File: config.mk
export PLATFORM = ihp-sg13g2
export DESIGN_NAME = multicycle_ctrl_v2
export DESIGN_NICKNAME = d
export VERILOG_FILES = /design/src/rtl/mc_ctrl_pkg.sv /design/src/rtl/mc_ctrl_alu_decoder.sv /design/src/rtl/multicycle_ctrl_v2.sv
export SDC_FILE = /design/constraint.sdc
export NUM_CORES = 1
export LEC_CHECK = 0
export ABC_AREA = 1
export BUFFER_PORTS_ARGS = -buffer_cell sg13g2_buf_1
export CAP_MARGIN = 20
export CORE_MARGIN = 22
export CORE_UTILIZATION = 45
export CTS_CLUSTER_SIZE = 5
export DETAILED_ROUTE_END_ITERATION = 8
export MAX_ROUTING_LAYER = Metal4
export PLACE_DENSITY_LB_ADDON = 0.08
export SLEW_MARGIN = 20
export SYNTH_ARGS = -nofsm -noshare
export SYNTH_HDL_FRONTEND = slang
export SYNTH_SLANG_ARGS = --single-unit
File: constraint.sdc
create_clock -name clk -period 0.8 [get_ports clk]
set_input_delay 0.04 -clock clk [delete_from_list [all_inputs] [get_ports clk]]
set_output_delay 0.04 -clock clk [all_outputs]
set_load 0.01 [all_outputs]
File: src/rtl/mc_ctrl_pkg.sv
// Shared types for the multicycle RV32I controller: opcodes, FSM states,
// ALU control codes, immediate-source and ALUOp constants.
// Optional build macro ILLEGAL_TRAP_EN adds the TRAP state.
package mc_ctrl_pkg;

  typedef enum logic [6:0] {
    OP_LW     = 7'b0000011,
    OP_SW     = 7'b0100011,
    OP_R      = 7'b0110011,
    OP_I      = 7'b0010011,
    OP_BRANCH = 7'b1100011,
    OP_JAL    = 7'b1101111,
    OP_JALR   = 7'b1100111,
    OP_LUI    = 7'b0110111,
    OP_AUIPC  = 7'b0010111
  } opcodetype;

  typedef enum logic [3:0] {
    FETCH, DECODE, MEMADR, MEMREAD, MEMWB, MEMWRITE, EXECR, EXECI,
    ALUWB, JAL, JALR, JALRLINK, BRANCH, LUI, AUIPC
`ifdef ILLEGAL_TRAP_EN
    , TRAP
`endif
  } statetype;

  typedef enum logic [3:0] {
    ALU_ADD  = 4'b0000,
    ALU_SUB  = 4'b0001,
    ALU_AND  = 4'b0010,
    ALU_OR   = 4'b0011,
    ALU_XOR  = 4'b0100,
    ALU_SLT  = 4'b0101,
    ALU_SLTU = 4'b0110,
    ALU_SLL  = 4'b0111,
    ALU_SRL  = 4'b1000,
    ALU_SRA  = 4'b1001
  } aluctl_t;

  localparam logic [2:0] IMM_I = 3'b000;
  localparam logic [2:0] IMM_S = 3'b001;
  localparam logic [2:0] IMM_B = 3'b010;
  localparam logic [2:0] IMM_J = 3'b011;
  localparam logic [2:0] IMM_U = 3'b100;

  localparam logic [1:0] ALUOP_ADD   = 2'b00;
  localparam logic [1:0] ALUOP_SUB   = 2'b01;
  localparam logic [1:0] ALUOP_FUNCT = 2'b10;

  // Immediate format depends only on the opcode, never on the state.
  function automatic logic [2:0] imm_src_of(input logic [6:0] op);
    logic [2:0] imm;
    case (op)
      OP_SW:            imm = IMM_S;
      OP_BRANCH:        imm = IMM_B;
      OP_JAL:           imm = IMM_J;
      OP_LUI, OP_AUIPC: imm = IMM_U;
      default:          imm = IMM_I;
    endcase
    return imm;
  endfunction

endpackage

File: src/rtl/mc_ctrl_alu_decoder.sv
// ALU decoder: maps ALUOp plus funct3/funct7b5/op[5] to an ALU control code.
module mc_alu_decoder
  import mc_ctrl_pkg::*;
(
  input  logic [1:0] alu_op,
  input  logic [2:0] funct3,
  input  logic       funct7b5,
  input  logic       op5,
  output aluctl_t    alu_ctl
);

  // Fixed add/sub for address and PC math, funct decode for ALU instructions.
  always_comb begin
    alu_ctl = ALU_ADD;
    case (alu_op)
      ALUOP_ADD: alu_ctl = ALU_ADD;
      ALUOP_SUB: alu_ctl = ALU_SUB;
      ALUOP_FUNCT: begin
        case (funct3)
          // op[5] separates R-type sub from addi, whose bit 30 is immediate data
          3'b000:  alu_ctl = (funct7b5 & op5) ? ALU_SUB : ALU_ADD;
          3'b001:  alu_ctl = ALU_SLL;
          3'b010:  alu_ctl = ALU_SLT;
          3'b011:  alu_ctl = ALU_SLTU;
          3'b100:  alu_ctl = ALU_XOR;
          3'b101:  alu_ctl = funct7b5 ? ALU_SRA : ALU_SRL;
          3'b110:  alu_ctl = ALU_OR;
          default: alu_ctl = ALU_AND;
        endcase
      end
      default: alu_ctl = ALU_ADD;
    endcase
  end

endmodule

File: src/rtl/multicycle_ctrl_v2.sv
// Multicycle RV32I controller with a bounded-wait memory handshake.
// Optional build macro ILLEGAL_TRAP_EN: unknown opcodes trap and raise 'illegal'.
//
// Memory handshake: the controller presents an access (fetch, load or store)
// and holds it every cycle until mem_ready=1, which marks the access complete
// in that same cycle. If mem_ready stays low for TIMEOUT_MAX cycles, bus_err
// pulses for that last cycle and the FSM abandons the access and refetches.
module multicycle_ctrl_v2
  import mc_ctrl_pkg::*;
#(
  parameter int TIMEOUT_W   = 8,
  parameter int TIMEOUT_MAX = 255
) (
  input  logic       clk,
  input  logic       reset,
  input  logic [6:0] op,
  input  logic [2:0] funct3,
  input  logic       funct7b5,
  input  logic       Zero,
  input  logic       Lt,
  input  logic       LtU,
  input  logic       mem_ready,
  output logic [2:0] ImmSrc,
  output logic [1:0] ALUSrcA,
  output logic [1:0] ALUSrcB,
  output logic [1:0] ResultSrc,
  output logic       AdrSrc,
  output logic [3:0] ALUControl,
  output logic       IRWrite,
  output logic       PCWrite,
  output logic       RegWrite,
  output logic       MemWrite,
  output logic       bus_err,
`ifdef ILLEGAL_TRAP_EN
  output logic       illegal,
`endif
  output statetype   state_dbg
);

  localparam logic [TIMEOUT_W-1:0] TO_LAST = TIMEOUT_W'(TIMEOUT_MAX - 1);

  statetype             state, state_next;
  logic [TIMEOUT_W-1:0] wait_cnt;
  logic [1:0]           alu_op;
  logic                 wait_state;
  logic                 timeout;
  logic                 taken;
  aluctl_t              alu_ctl;

  assign wait_state = (state == FETCH) || (state == MEMREAD) || (state == MEMWRITE);
  // A completing access in the last wait cycle wins over the timeout.
  assign timeout    = (TIMEOUT_MAX != 0) && wait_state && !mem_ready && (wait_cnt == TO_LAST);
  assign state_dbg  = state;

  mc_alu_decoder u_alu_dec (
    .alu_op   (alu_op),
    .funct3   (funct3),
    .funct7b5 (funct7b5),
    .op5      (op[5]),
    .alu_ctl  (alu_ctl)
  );
  assign ALUControl = alu_ctl;

  // Branch condition from the ALU flags of the rs1 - rs2 compare.
  always_comb begin
    taken = 1'b0;
    case (funct3)
      3'b000:  taken = Zero;
      3'b001:  taken = ~Zero;
      3'b100:  taken = Lt;
      3'b101:  taken = ~Lt;
      3'b110:  taken = LtU;
      3'b111:  taken = ~LtU;
      default: taken = 1'b0;
    endcase
  end

  // State register.
  always_ff @(posedge clk or posedge reset) begin
    if (reset) state <= FETCH;
    else       state <= state_next;
  end

  // Wait counter: runs only while an access is stalled, clears otherwise.
  always_ff @(posedge clk or posedge reset) begin
    if (reset)
      wait_cnt <= '0;
    else if (!wait_state || mem_ready || timeout || (state_next != state))
      wait_cnt <= '0;
    else
      wait_cnt <= wait_cnt + 1'b1;
  end

  // Next-state and datapath controls; every output defaults to 0 / add.
  always_comb begin
    state_next = state;
    ImmSrc     = imm_src_of(op);
    ALUSrcA    = 2'b00;
    ALUSrcB    = 2'b00;
    ResultSrc  = 2'b00;
    AdrSrc     = 1'b0;
    alu_op     = ALUOP_ADD;
    IRWrite    = 1'b0;
    PCWrite    = 1'b0;
    RegWrite   = 1'b0;
    MemWrite   = 1'b0;
    bus_err    = 1'b0;
`ifdef ILLEGAL_TRAP_EN
    illegal    = 1'b0;
`endif
    case (state)
      FETCH: begin
        ALUSrcB   = 2'b10;
        ResultSrc = 2'b10;
        IRWrite   = mem_ready;
        PCWrite   = mem_ready;
        if (mem_ready) state_next = DECODE;
      end
      DECODE: begin
        ALUSrcA = 2'b01;
        ALUSrcB = 2'b01;
        case (op)
          OP_LW, OP_SW: state_next = MEMADR;
          OP_R:         state_next = EXECR;
          OP_I:         state_next = EXECI;
          OP_JAL:       state_next = JAL;
          OP_JALR:      state_next = JALR;
          OP_BRANCH:    state_next = BRANCH;
          OP_LUI:       state_next = LUI;
          OP_AUIPC:     state_next = AUIPC;
`ifdef ILLEGAL_TRAP_EN
          default:      state_next = TRAP;
`else
          default:      state_next = FETCH;
`endif
        endcase
      end
      MEMADR: begin
        ALUSrcA    = 2'b10;
        ALUSrcB    = 2'b01;
        state_next = (op == OP_SW) ? MEMWRITE : MEMREAD;
      end
      MEMREAD: begin
        AdrSrc = 1'b1;
        if (mem_ready) state_next = MEMWB;
      end
      MEMWB: begin
        ResultSrc  = 2'b01;
        RegWrite   = 1'b1;
        state_next = FETCH;
      end
      MEMWRITE: begin
        AdrSrc   = 1'b1;
        MemWrite = 1'b1;
        if (mem_ready) state_next = FETCH;
      end
      EXECR: begin
        ALUSrcA    = 2'b10;
        alu_op     = ALUOP_FUNCT;
        state_next = ALUWB;
      end
      EXECI: begin
        ALUSrcA    = 2'b10;
        ALUSrcB    = 2'b01;
        alu_op     = ALUOP_FUNCT;
        state_next = ALUWB;
      end
      ALUWB: begin
        RegWrite   = 1'b1;
        state_next = FETCH;
      end
      JAL: begin
        ALUSrcA    = 2'b01;
        ALUSrcB    = 2'b10;
        PCWrite    = 1'b1;
        state_next = ALUWB;
      end
      JALR: begin
        ALUSrcA    = 2'b10;
        ALUSrcB    = 2'b01;
        ResultSrc  = 2'b10;
        PCWrite    = 1'b1;
        state_next = JALRLINK;
      end
      JALRLINK: begin
        ALUSrcA    = 2'b01;
        ALUSrcB    = 2'b10;
        state_next = ALUWB;
      end
      BRANCH: begin
        ALUSrcA    = 2'b10;
        alu_op     = ALUOP_SUB;
        PCWrite    = taken;
        state_next = FETCH;
      end
      LUI: begin
        ALUSrcA    = 2'b11;
        ALUSrcB    = 2'b01;
        state_next = ALUWB;
      end
      AUIPC: begin
        ALUSrcA    = 2'b01;
        ALUSrcB    = 2'b01;
        state_next = ALUWB;
      end
`ifdef ILLEGAL_TRAP_EN
      TRAP: begin
        illegal    = 1'b1;
        state_next = TRAP;
      end
`endif
      default: state_next = FETCH;
    endcase
    // Abandoned access: no completion enables fire, fetch starts over.
    if (timeout) begin
      bus_err    = 1'b1;
      state_next = FETCH;
    end
  end

endmodule

==> Word-level counts from Yosys, hierarchy flattened <==
Cells that the tools add are included.
{ "totals": {"ff_bits": 12, "latch_bits": 0, "ramBits": 0, "rom_bits": 0, "in_bits": 17, "output_inout_bits": 23, "elab_cells": 88, "n_memories": 0} }
{ "classes": {"addsub": 1, "n_mul": 0, "div_mod_pow": 0, "n_lt_le_gt_ge": 0, "n_eq_ne": 34, "shift": 0, "n_mux": 24, "n_bitwise": 4, "n_reduce_logical": 23} }
{ "op_table": {"columns": ["operator", "n"], "rows": [
  ["$pmux 4 s7", 2],
  ["$pmux 4 s8", 1],
  ["$eq 4x4->1 const B", 7],
  ["$eq 7x6->1 const B", 3],
  ["$eq 7x7->1 const B", 3],
  ["$eq 4x3->1 const B", 4],
  ["$mux 4", 4],
  ["$eq 7x5->1 const B", 2],
  ["$reduce_or 2->1", 7],
  ["$eq 3x3->1 const B", 4],
  ["$pmux 2 s2", 3],
  ["$pmux 3 s4", 1],
  ["$reduce_or 6->1", 2],
  ["$add 8x1->8 const B", 1],
  ["$eq 4x2->1 const B", 2],
  ["$eq 8x8->1 const B", 1],
  ["$mux 8", 1],
  ["$pmux 4 s2", 1],
  ["$eq 7x2->1 const B", 1],
  ["$mux 1", 7],
  ["$eq 3x2->1 const B", 2],
  ["$pmux 1 s6", 1],
  ["$pmux 2 s3", 1],
  ["$logic_or 1x1->1", 5],
  ["16 further kinds", 20]
]} }

==> Longest topological paths before layout <==
Gate-level depths: netlist of the first run.
{ "logic_depth": {"word_depth": 9, "ltp_mapped": 9, "mapped_depth_nobuf": 9} }

==> Modules after synthesis <==
From an unflattened synthesis of the first run, not the netlist that was laid out.
{ "unflattened": {"hier_cells": 174, "hier_area_um2": 1968.6} }
{ "by_module_without_submodules": {"columns": ["module", "instances", "cells_each", "area_each_um2", "seq_area_each_um2"], "rows": [
  ["multicycle_ctrl_v2", 1, 152, 1781.7, 587.9],
  ["mc_alu_decoder", 1, 22, 186.9, 0.0]
]} }

==> Worst setup path after synthesis of the first run <==
Ideal clock, no wire load.
{ "synth_timing": {"kind": "register -> register", "start": "register state[0], in the netlist state_dbg[0]", "end": "register wait_cnt[0]", "setup_ns": 0.119, "arrival_ns": 0.826, "required_ns": 0.681, "path_slack_ns": -0.145, "stages_incl_launch_ff": 10, "n_path_buf": 1, "period_less_slack_ns": 0.945, "cell_sequence": "dfrbpq_1 > inv_4 > nor2_1 > inv_2 > nor2_2 > inv_1 > nand3_1 > nand3_1 > buf_4 > nor2_2"} }
{ "synth_via": {"elab_chain_len": 9, "elab_cells_between_ends": 28, "classes_between": "eq/ne: 12; mux: 6; reduce/logical: 10"} }
{ "synth_lines": {"columns": ["element", "line_no", "rtl"], "rows": [
  ["start: declaration", "multicycle_ctrl_v2.sv:42", "statetype state, state_next;"],
  ["start signal: assignment", "multicycle_ctrl_v2.sv:81", "else state <= state_next;"],
  ["branches (longest 7 deep; another with $pmux 4 s7)", null, null],
  ["$logic_or 1x1->1 (*)", "multicycle_ctrl_v2.sv:88", "else if (!wait_state || mem_ready || timeout || (state_next != state))"],
  ["$mux 8 (*)", "multicycle_ctrl_v2.sv:88", null],
  ["end signal: assignment", "multicycle_ctrl_v2.sv:91", "wait_cnt <= wait_cnt + 1'b1;"],
  ["end: declaration", "multicycle_ctrl_v2.sv:43", "logic [TIMEOUT_W-1:0] wait_cnt;"]
]} }
Every way passes the cells marked *.

==> Final worst setup path of the first run <==
{ "layout_timing": {"start": "register state[0], in the netlist state_dbg[0]", "end": "register state[2], in the netlist state_dbg[2]"} }
{ "layout_via": {"elab_chain_len": 6, "elab_cells_between_ends": 19, "classes_between": "eq/ne: 11; mux: 2; reduce/logical: 6"} }
{ "layout_lines": {"columns": ["element", "line_no", "rtl"], "rows": [
  ["branches (longest 5 deep; another with $pmux 4 s7)", null, null],
  ["$mux 4 (*)", "multicycle_ctrl_v2.sv:215", "if (timeout) begin"],
  ["via state_next[2]", "multicycle_ctrl_v2.sv:42", null]
]} }
Mark *: on every way through the listed nets, which the timed path passes.

==> out/qor.json, run 1 <==
{
  "status": {
    "run_status": "complete, but fails checks",
    "failed_checks": "negative setup slack"
  },
  "floorplan": {
    "fp.dieW_microns": 110.1,
    "tapCellCount": 0,
    "start_util": 0.4646,
    "num_io_pins": 40,
    "die_y_microns": 110.1,
    "core-area_sq_um": 4226,
    "rows": 17,
    "die_area_sq_um": 12110
  },
  "critical_path": {
    "crit_fanout": 4,
    "timing_worst_setup_path_type": "register to register",
    "critical_path_required_ps": 850,
    "critical_path.startpoint_type": "register",
    "worst-r2r-setup-slack_ps": -240,
    "critical_path.endpoint_type": "register",
    "critical_path_arrival_ps": 1090
  },
  "power_and_ir_drop": {
    "intPower_mw": 1.813,
    "power-per-cell-area_nw_per_um2": 899.5,
    "power_switching_share": 0.3484,
    "p_leak_nw": 90.81,
    "max-vdd-ir-drop_mv": 17.08,
    "clock_power_share": 0.072,
    "total_power_mw": 2.783,
    "share_comb_of_total_power": 0.563,
    "power_spent_charging_and_discharging_nets_mw": 0.9696,
    "sequential_group_share_of_total_power": 0.365
  },
  "global_route": {
    "gr-usage-all-layers": 0.08129,
    "antenna_found_initial": 0,
    "grt_first_pass_wirelength_mm": 8.100,
    "globalRoute.totalOverflow": 0,
    "grt_max_degree": 9,
    "via_count_of_the_first_global_routing_pass": 1362
  },
  "synth": {
    "synth_top_cell_area_share": 0.2994,
    "netlist_cell_types": 22,
    "postSynthAreaPerCell_sq_um": 10.97,
    "syn-cell-area_sq_um": 1963,
    "yosysWarnings": 1,
    "yosys_most_used_dff": "dfrbpq_1",
    "synth_nets": 196,
    "synth_top_cells_by_area": "dfrbpq_1 30%, nand2_1 14%, nor2_1 10%",
    "yosys.area.top_type": "dfrbpq_1",
    "synth_sequential_area_ratio": 0.2994,
    "syn-instance-count": 179,
    "synth_seq_cells": 12
  },
  "cts": {
    "clock_buffers_created_by_tritoncts": 3,
    "cts_hold_buf": 0,
    "number_of_clock_sinks_seen_by_cts": 12,
    "cts.path.max_buffers": 2,
    "clk-insertion-delay-late_ps": 170,
    "tritoncts": "built",
    "clkTransAtPathRegs_ps": 60,
    "cts_root_buffer": "buf_2",
    "h-tree-depth": 1
  },
  "timing": {
    "final_hold_viol_count": 0,
    "max_freq_mhz": 962.1,
    "report.final.setup_viol": 28,
    "final.min_clock_period_ps": 1039,
    "fanout_violations": 0,
    "whs_ps": 215.0,
    "post-route-period-util": 1.299,
    "timing.slew.headroom": 0.9045,
    "report.final.slew_viol_count": 0,
    "slew_at_the_pin_closest_to_its_max_slew_limit_ps": 239.4,
    "rsz0062_at_grt": "true",
    "final_setup_margin_ps": -239.4,
    "worst_clock_skew_ps": 2.828
  },
  "min_path": {
    "min-delay-path-class": "primary input to asynchronous set/reset pin"
  },
  "cells_and_area": {
    "final-instance-count-excl-fill": 292,
    "num_antenna_cells": 0,
    "flow.area_growth_from_synthesis_pct": 57.58,
    "post_route_cells_drive_above_1_share": 0.3288,
    "finish.net_count": 310,
    "layout.area.seq_sq_um": 595.1,
    "multiInputGateArea_sq_um": 1288,
    "final_cell_area_sq_um": 3094,
    "num-fill-cells": 216
  },
  "drt": {
    "postRouteWirelength_mm": 5.358,
    "route.vias.total": 1486,
    "detailedRoute.firstIterationViolations": 99,
    "post_drt_wl_per_cell_microns": 18.35,
    "first_pass_detailed_route_iteration_total": 4,
    "vias_per_cell": 5.089,
    "remaining_drc_errors": 0,
    "antenna_left": 0
  },
  "placement": {
    "port_buffers": 39,
    "final_gp_congestion": 0.6852,
    "dpl_cell_area_sq_um": 2660,
    "detailed_place_hpwl_mm": 4.083,
    "dp.cells": 269,
    "placement.setup.worst_slack_ps": -141.0
  },
  "run": {
    "max-cap-violations": 0
  }
}
cell usage in the layout, fill, tap and decap left out:
cell type  count
nor2b_1        2
inv_1         21
dfrbpq_2       4
nor2_1        17
buf_2         30
a21o_1         1
buf_1         76
and2_1         1
a21oi_1        6
nand4_1        3
a21oi_2        2
xnor2_1        4
buf_8          8
dfrbpq_1       8
nand3_1       10
xor2_1         3
o21ai_1        9
inv_4          1
nand2b_1       4
nor2b_2        2
nor2_2        22
inv_2         10
nand2_2       14
nand2_1       27
nor3_1         4
nor3_2         3
power groups by stage:
stage          clock network (mW)  registers [mW]  logic, mW
6_report                    0.200            1.02       1.57
4_1_cts                     0.207            1.01       1.36
5_1_grt                     0.224            1.02       1.72
2_1_floorplan                   0            1.05      0.560
3_5_place_dp                    0            1.03       1.14
3_3_place_gp                    0            1.03       1.13
cells by family after synthesis:
kind of cell / count (synthesis) / share of synthesized area
flip-flops: 12 / 0.2994
XOR/XNOR: 7 / 0.05176
AND/OR/NAND/NOR: 109 / 0.4640
buffers and inverters: 33 / 0.09982
AO/OA/AOI/OAI: 18 / 0.08503
synthesized netlist by cell type, types with 4 or more instances:
master / n
nand2_1: 39
inv_1: 30
nor2_1: 27
dfrbpq_1: 12
nor2_2: 12
nand3_1: 10
o21ai_1: 9
a21oi_1: 8
nor3_1: 6
nand2b_1: 4
xnor2_1: 4
state kept, by name, summed over array words and instances, names as in the netlist:
| signal | flops |
|---|---|
| wait_cnt | 8 |
| state_dbg | 4 |
worst paths after layout:
| check | from | cells past startpoint | end |
|---|---|---|---|
| min in group clk | mem_ready | 4 | state_dbg[0] |
| hold reg to reg | wait_cnt[7] | 2 | wait_cnt[7] |
| setup reg to reg | state_dbg[0] | 12 | state_dbg[2] |
| setup / recovery | state_dbg[0] | 12 | state_dbg[2] |
| max in group asynchronous | reset | 3 | state_dbg[0] |
| hold / removal | reset | 2 | wait_cnt[4] |
final cells by class:
class	instances	area share
Multi-Input combinational cell	134	0.4164
Sequential cell	12	0.1924
Timing Repair Buffer	110	0.3161
Inverter	32	0.06393
Clock buffer	4	0.01114
routing by layer:
layer	global-route usage	vias to the layer above	wire, microns
Metal1	-	789	-
Metal2	0.1620	655	3103
Metal3	0.08175	42	2067
Metal4	0	0	187
Metal5	-	-	0
per-stage QoR:
stage,setup TNS (ps),utilization
6_report,-4579,0.7321
4_1_cts,-3899,0.6878
5_1_grt,-6450,0.7321
3_5_place_dp,-1802,0.6295
3_3_place_gp,-1519,0.6295
2_1_floorplan,-779.8,-
what timing repair did:
item	4_1_cts	5_1_grt
pin swaps	10	9
setup endpoints to repair	28	29
gates resized for setup	51	22
setup buffers	25	10
critical path: stages, from the launching register on:
cell	delay [ps]
dfrbpq_2	210
inv_4	40
nor2_2	50
inv_2	50
nor2_2	70
inv_2	40
nand3_1	50
buf_2	90
nand2_2	50
nor2_2	80
buf_2	100
buf_8	70
nor2_2	30
Note: power is estimated with default switching activity, not from simulation.
==> inputs of run 2 (changes only) <==
Clock period 0.8 ns to 1.11 ns, I/O delays scaled along.
==> run 2 against run 1 <==
Net effect: the flow now finishes without violations; core utilization fell by 16 points; routed wire length decreased by 18%; clock skew is essentially flat; cell count is 20% lower; setup slack improved by 300 ps; non-clock buffer count fell by 56; die area stayed put; critical endpoint is now PCWrite; critical path depth shrank 4; hold slack lost 6.2 ps; sequential share of layout area rose by 5.6 points; flip-flop and latch count did not move; largest power group is now sequential cells; first-iteration DRC count fell by 35%.
==> out/qor.json, run 2 (synthesis results as in run 1) <==
{
  "cells_and_area": {
    "layout.cells.most_common_list": "50 x buf_1, 39 x nand2_1, 28 x inv_1",
    "largest_reg_flops": 8,
    "finish.net_count": 254,
    "utilization": 0.5676,
    "num_antenna_cells": 0,
    "flow.area_growth_from_synthesis_pct": 22.18,
    "final-instance-count-excl-fill": 235,
    "top_register": "wait_cnt",
    "post_route_cells_drive_above_1_share": 0.1447,
    "final_cell_area_sq_um": 2399,
    "layout_commonest_cell": "buf_1"
  },
  "floorplan": {
    "core-area_sq_um": 4226,
    "fp.dieW_microns": 110.1,
    "start_util": 0.4646,
    "die_y_microns": 110.1,
    "die_area_sq_um": 12110,
    "rows": 17,
    "tapCellCount": 0,
    "num_io_pins": 40
  },
  "timing": {
    "report.final.slew_viol_count": 0,
    "final_hold_viol_count": 0,
    "whs_ps": 208.8,
    "post-route-period-util": 0.9490,
    "setup_total_negative_slack_ps": 0,
    "final_setup_margin_ps": 56.63,
    "final.min_clock_period_ps": 1053,
    "fanout_violations": 0,
    "timing.slew.headroom": 0.9198,
    "slew_at_the_pin_closest_to_its_max_slew_limit_ps": 201.1,
    "worst_clock_skew_ps": 2.621,
    "max_freq_mhz": 949.3,
    "report.final.setup_viol": 0
  },
  "placement": {
    "dp.cells": 222,
    "port_buffers": 39,
    "placement.setup.worst_slack_ps": 85.57,
    "final_gp_congestion": 0.6639,
    "detailed_place_hpwl_mm": 3.670,
    "dpl_cell_area_sq_um": 2270
  },
  "cts": {
    "clkTransAtPathRegs_ps": 60,
    "number_of_clock_sinks_seen_by_cts": 12,
    "cts_root_buffer": "buf_2",
    "clk-insertion-delay-late_ps": 170,
    "h-tree-depth": 1,
    "cts.path.max_buffers": 2,
    "clock_buffers_created_by_tritoncts": 3,
    "tritoncts": "built"
  },
  "drt": {
    "postRouteWirelength_mm": 4.374,
    "vias_per_cell": 5.111,
    "first_pass_detailed_route_iteration_total": 4,
    "post_drt_wl_per_cell_microns": 18.61,
    "antenna_left": 0,
    "detailedRoute.firstIterationViolations": 64,
    "route.vias.total": 1201,
    "remaining_drc_errors": 0
  },
  "critical_path": {
    "reg2regPathDepth": 7,
    "critPathMostFrequentCell": "buf_2",
    "crit_fanout": 5,
    "critical_path.startpoint_type": "register",
    "critical_path_cell_by_cell": "nor2_2, nand3_1, buf_2, nand2b_2, inv_2, nor2_1, nand2_1, buf_2",
    "critical_path.endpoint_type": "primary output",
    "worst_r2r_endpoint": "wait_cnt[1]",
    "cp_slowest_stage_delay_ps": 220,
    "cp_slowest_cell": "dfrbpq_2",
    "critical_path_required_ps": 1050,
    "timing_worst_setup_path_type": "register to primary output",
    "regToRegStartpoint": "state_dbg[2]",
    "critical_path_arrival_ps": 1000,
    "worst-r2r-setup-slack_ps": 130
  },
  "power_and_ir_drop": {
    "power-per-cell-area_nw_per_um2": 659.0,
    "total_power_mw": 1.581,
    "max-vdd-ir-drop_mv": 7.255,
    "p_leak_nw": 119.2
  },
  "global_route": {
    "antenna_found_initial": 0,
    "grt_first_pass_wirelength_mm": 6.890,
    "gr-usage-all-layers": 0.06953,
    "via_count_of_the_first_global_routing_pass": 1148,
    "globalRoute.totalOverflow": 0,
    "grt_max_degree": 9
  },
  "min_path": {
    "whs_path_depth": 5,
    "timing.hold.worst_endpoint": "state_dbg[0]",
    "min-delay-path-class": "primary input to register",
    "worst_hold_startpoint": "op[5]"
  },
  "run": {
    "max-cap-violations": 0
  },
  "status": {
    "run_status": "completed"
  }
}
-- run 2: critical path: cells and delay by family (launching register included) --
| family | cells | cell delay, ps |
|---|---|---|
| flip-flops | 1 | 220 |
| buffers and inverters | 3 | 230 |
| AND/OR/NAND/NOR | 5 | 380 |
-- run 2: layout make-up --
class,instances,area [sq um]
Sequential cell,12,595.1
Fill cell,274,1827
Inverter,32,185.1
Multi-Input combinational cell,134,1192
Timing Repair Buffer,54,399.2
Clock buffer,3,27.22
-- run 2: how the worst max path moves through the flow --
stage / endpoint / startpoint / slack (ps) / depth (start not counted)
detailed placement: wait_cnt[5] / state_dbg[0] / 90 / 9
global placement: wait_cnt[4] / state_dbg[0] / 140 / 9
finish: PCWrite / state_dbg[2] / 60 / 8
floorplan: wait_cnt[0] / state_dbg[0] / 170 / 9
global route: PCWrite / state_dbg[2] / -10 / 8
CTS: PCWrite / state_dbg[1] / -10 / 8
-- run 2: layer usage --
metal / share of wire / vias up / routed length [microns] / track usage
Metal1: - / 673 / - / -
Metal2: 0.58 / 498 / 2535 / 0.1370
Metal3: 0.39 / 30 / 1699 / 0.07109
Metal5: 0 / - / 0 / -
Metal4: 0.032 / 0 / 139 / 0
-- run 2: timing repair --
item / CTS / global route
resized for setup: 2 / 10
setup buffers: 0 / 10
endpoints found under the setup margin: 2 / 11
pin swaps: 0 / 4
hold buffers: 0 / 0
-- run 2: power breakdown --
group          total [mW]  internal [mW]  switching [mW]
clock network       0.135         0.0540          0.0807
registers           0.749          0.691          0.0577
logic               0.697          0.274           0.424
==> inputs of run 3 (changes only) <==
--- a/config.mk
+++ b/config.mk
@@ -13,5 +13,4 @@
 export CTS_CLUSTER_SIZE = 5
 export DETAILED_ROUTE_END_ITERATION = 8
-export MAX_ROUTING_LAYER = Metal4
 export PLACE_DENSITY_LB_ADDON = 0.08
 export SLEW_MARGIN = 20
==> constraint.sdc (replaced) <==
create_clock -name clk -period 1.11 [get_ports clk]
set_input_delay 0.111 -clock clk [delete_from_list [all_inputs] [get_ports clk]]
set_output_delay 0.111 -clock clk [all_outputs]
set_load 0.01 [all_outputs]
==> run 3 against run 2 <==
Net effect: cell area down 0.53%; combinational power down 2%; maximum frequency up 1.6%; setup slack better by 16 ps; global-route usage down 1.8 points; clock power about the same; sequential power down 0.9%; first-iteration DRC count down 11%; hold slack better by 61 ps; clock-buffer cell count unchanged; routed wire length down 1.4%; critical path type unchanged.
==> out/qor.json, run 3 (synthesis results as in run 1) <==
{
  "critical_path": {
    "cp.buffers_inverters": 3,
    "critical_path_arrival_ps": 930,
    "critical_path.endpoint_type": "primary output",
    "cp_slowest_cell": "dfrbpq_2",
    "timing.critical_path.max_delay_family": "simple AND/OR/NAND/NOR gates",
    "critical_path_required_ps": 1000,
    "critical_path_cell_by_cell": "inv_2, nand3_1, nand2b_1, inv_2, nor2_1, nand2_1, buf_2",
    "cp_slowest_stage_delay_ps": 220,
    "critical_path.startpoint_type": "register",
    "timing_worst_setup_path_type": "register to primary output",
    "critPathMostFrequentCell": "inv_2",
    "worst-r2r-setup-slack_ps": 100,
    "crit_fanout": 6
  },
  "timing": {
    "post-route-period-util": 0.9343,
    "report.final.slew_viol_count": 0,
    "fanout_violations": 0,
    "slew_at_the_pin_closest_to_its_max_slew_limit_ps": 235.0,
    "setup_total_negative_slack_ps": 0,
    "worst_clock_skew_ps": 1.834,
    "final_hold_viol_count": 0,
    "final_setup_margin_ps": 72.88,
    "report.final.setup_viol": 0,
    "max_freq_mhz": 964.2,
    "final.min_clock_period_ps": 1037,
    "timing.slew.headroom": 0.9063
  },
  "floorplan": {
    "die_area_sq_um": 12110,
    "die_y_microns": 110.1,
    "fp.dieW_microns": 110.1,
    "tapCellCount": 0,
    "core-area_sq_um": 4226,
    "start_util": 0.4646,
    "num_io_pins": 40,
    "rows": 17
  },
  "drt": {
    "postRouteWirelength_mm": 4.311,
    "remaining_drc_errors": 0,
    "first_pass_detailed_route_iteration_total": 4,
    "vias_per_cell": 5.216,
    "post_drt_wl_per_cell_microns": 18.58,
    "antenna_left": 0,
    "route.vias.total": 1210,
    "detailedRoute.firstIterationViolations": 57
  },
  "cts": {
    "number_of_clock_sinks_seen_by_cts": 12,
    "cts_root_buffer": "buf_2",
    "clkTransAtPathRegs_ps": 60,
    "cts_hold_buf": 0,
    "cts.path.max_buffers": 2,
    "clock_buffers_created_by_tritoncts": 3,
    "h-tree-depth": 1,
    "clk-insertion-delay-late_ps": 160,
    "tritoncts": "built"
  },
  "global_route": {
    "gr-usage-all-layers": 0.05114,
    "globalRoute.totalOverflow": 0,
    "antenna_found_initial": 0,
    "grt_first_pass_wirelength_mm": 7.056,
    "via_count_of_the_first_global_routing_pass": 1194,
    "grt_max_degree": 9
  },
  "placement": {
    "port_buffers": 39,
    "detailed_place_hpwl_mm": 3.661,
    "dpl_cell_area_sq_um": 2263,
    "placement.setup.worst_slack_ps": 69.75,
    "final_gp_congestion": 0.5467
  },
  "cells_and_area": {
    "num_antenna_cells": 0,
    "layout.cells.most_common_list": "47 x buf_1, 39 x nand2_1, 26 x inv_1",
    "layout_commonest_cell": "buf_1",
    "flow.area_growth_from_synthesis_pct": 21.53,
    "utilization": 0.5646,
    "top_register": "wait_cnt",
    "post_route_cells_drive_above_1_share": 0.1681,
    "num-fill-cells": 271,
    "finish.net_count": 251,
    "final_cell_area_sq_um": 2386,
    "largest_reg_flops": 8,
    "layout.area.seq_sq_um": 598.8,
    "multiInputGateArea_sq_um": 1194
  },
  "status": {
    "run_status": "completed"
  },
  "power_and_ir_drop": {
    "p_leak_nw": 120.4,
    "max-vdd-ir-drop_mv": 3.423,
    "power-per-cell-area_nw_per_um2": 654.4,
    "total_power_mw": 1.561
  },
  "run": {
    "max-cap-violations": 0
  },
  "min_path": {
    "min-delay-path-class": "primary input to register"
  }
}
[run 3: repair_timing]
item,CTS,global route
setup buffers,3,5
setup endpoints to repair,5,8
pin swaps,2,6
gates resized for setup,4,12
[run 3: worst min-delay path, cell delays in order]
cell and delay, ps:
buf_1 80, nand3_1 50, nand2_1 60, nand2_1 40
a21oi_1 60
[run 3: layer usage]
metal   routed length (microns)  up-vias  GRT usage
Metal1                        -      665          -
Metal2                     2551      528     0.1397
Metal3                     1690       17    0.07346
Metal4                       68        0          0
Metal5                        0        -          0
[run 3: cell type report]
cell class,count,share of cell area
inverters,32,0.07909
flip-flops and latches,12,0.2510
clock buffers,3,0.01141
repair buffers,51,0.1582
multi-input cells,134,0.5004
[run 3: final timing paths]
check	cells after the start	from	end
min in group asynchronous	2	reset	wait_cnt[4]
max in group asynchronous	3	reset	state_dbg[3]
setup / recovery	7	state_dbg[1]	PCWrite
hold / removal	5	op[5]	state_dbg[0]
hold reg to reg	1	wait_cnt[0]	wait_cnt[0]
setup reg to reg	9	state_dbg[3]	wait_cnt[1]
[run 3: where the power goes]
part / internal, mW / switching (mW)
clock network: 0.0540 / 0.0817
registers: 0.691 / 0.0513
logic: 0.255 / 0.428
[run 3: through the flow]
step | hold slack, ps | std cells
2_1_floorplan | 277.1 | 179
3_3_place_gp | 302.7 | 221
3_5_place_dp | 297.9 | 221
4_1_cts | 261.1 | 227
5_1_grt | 308.5 | 232
6_report | 269.4 | 232
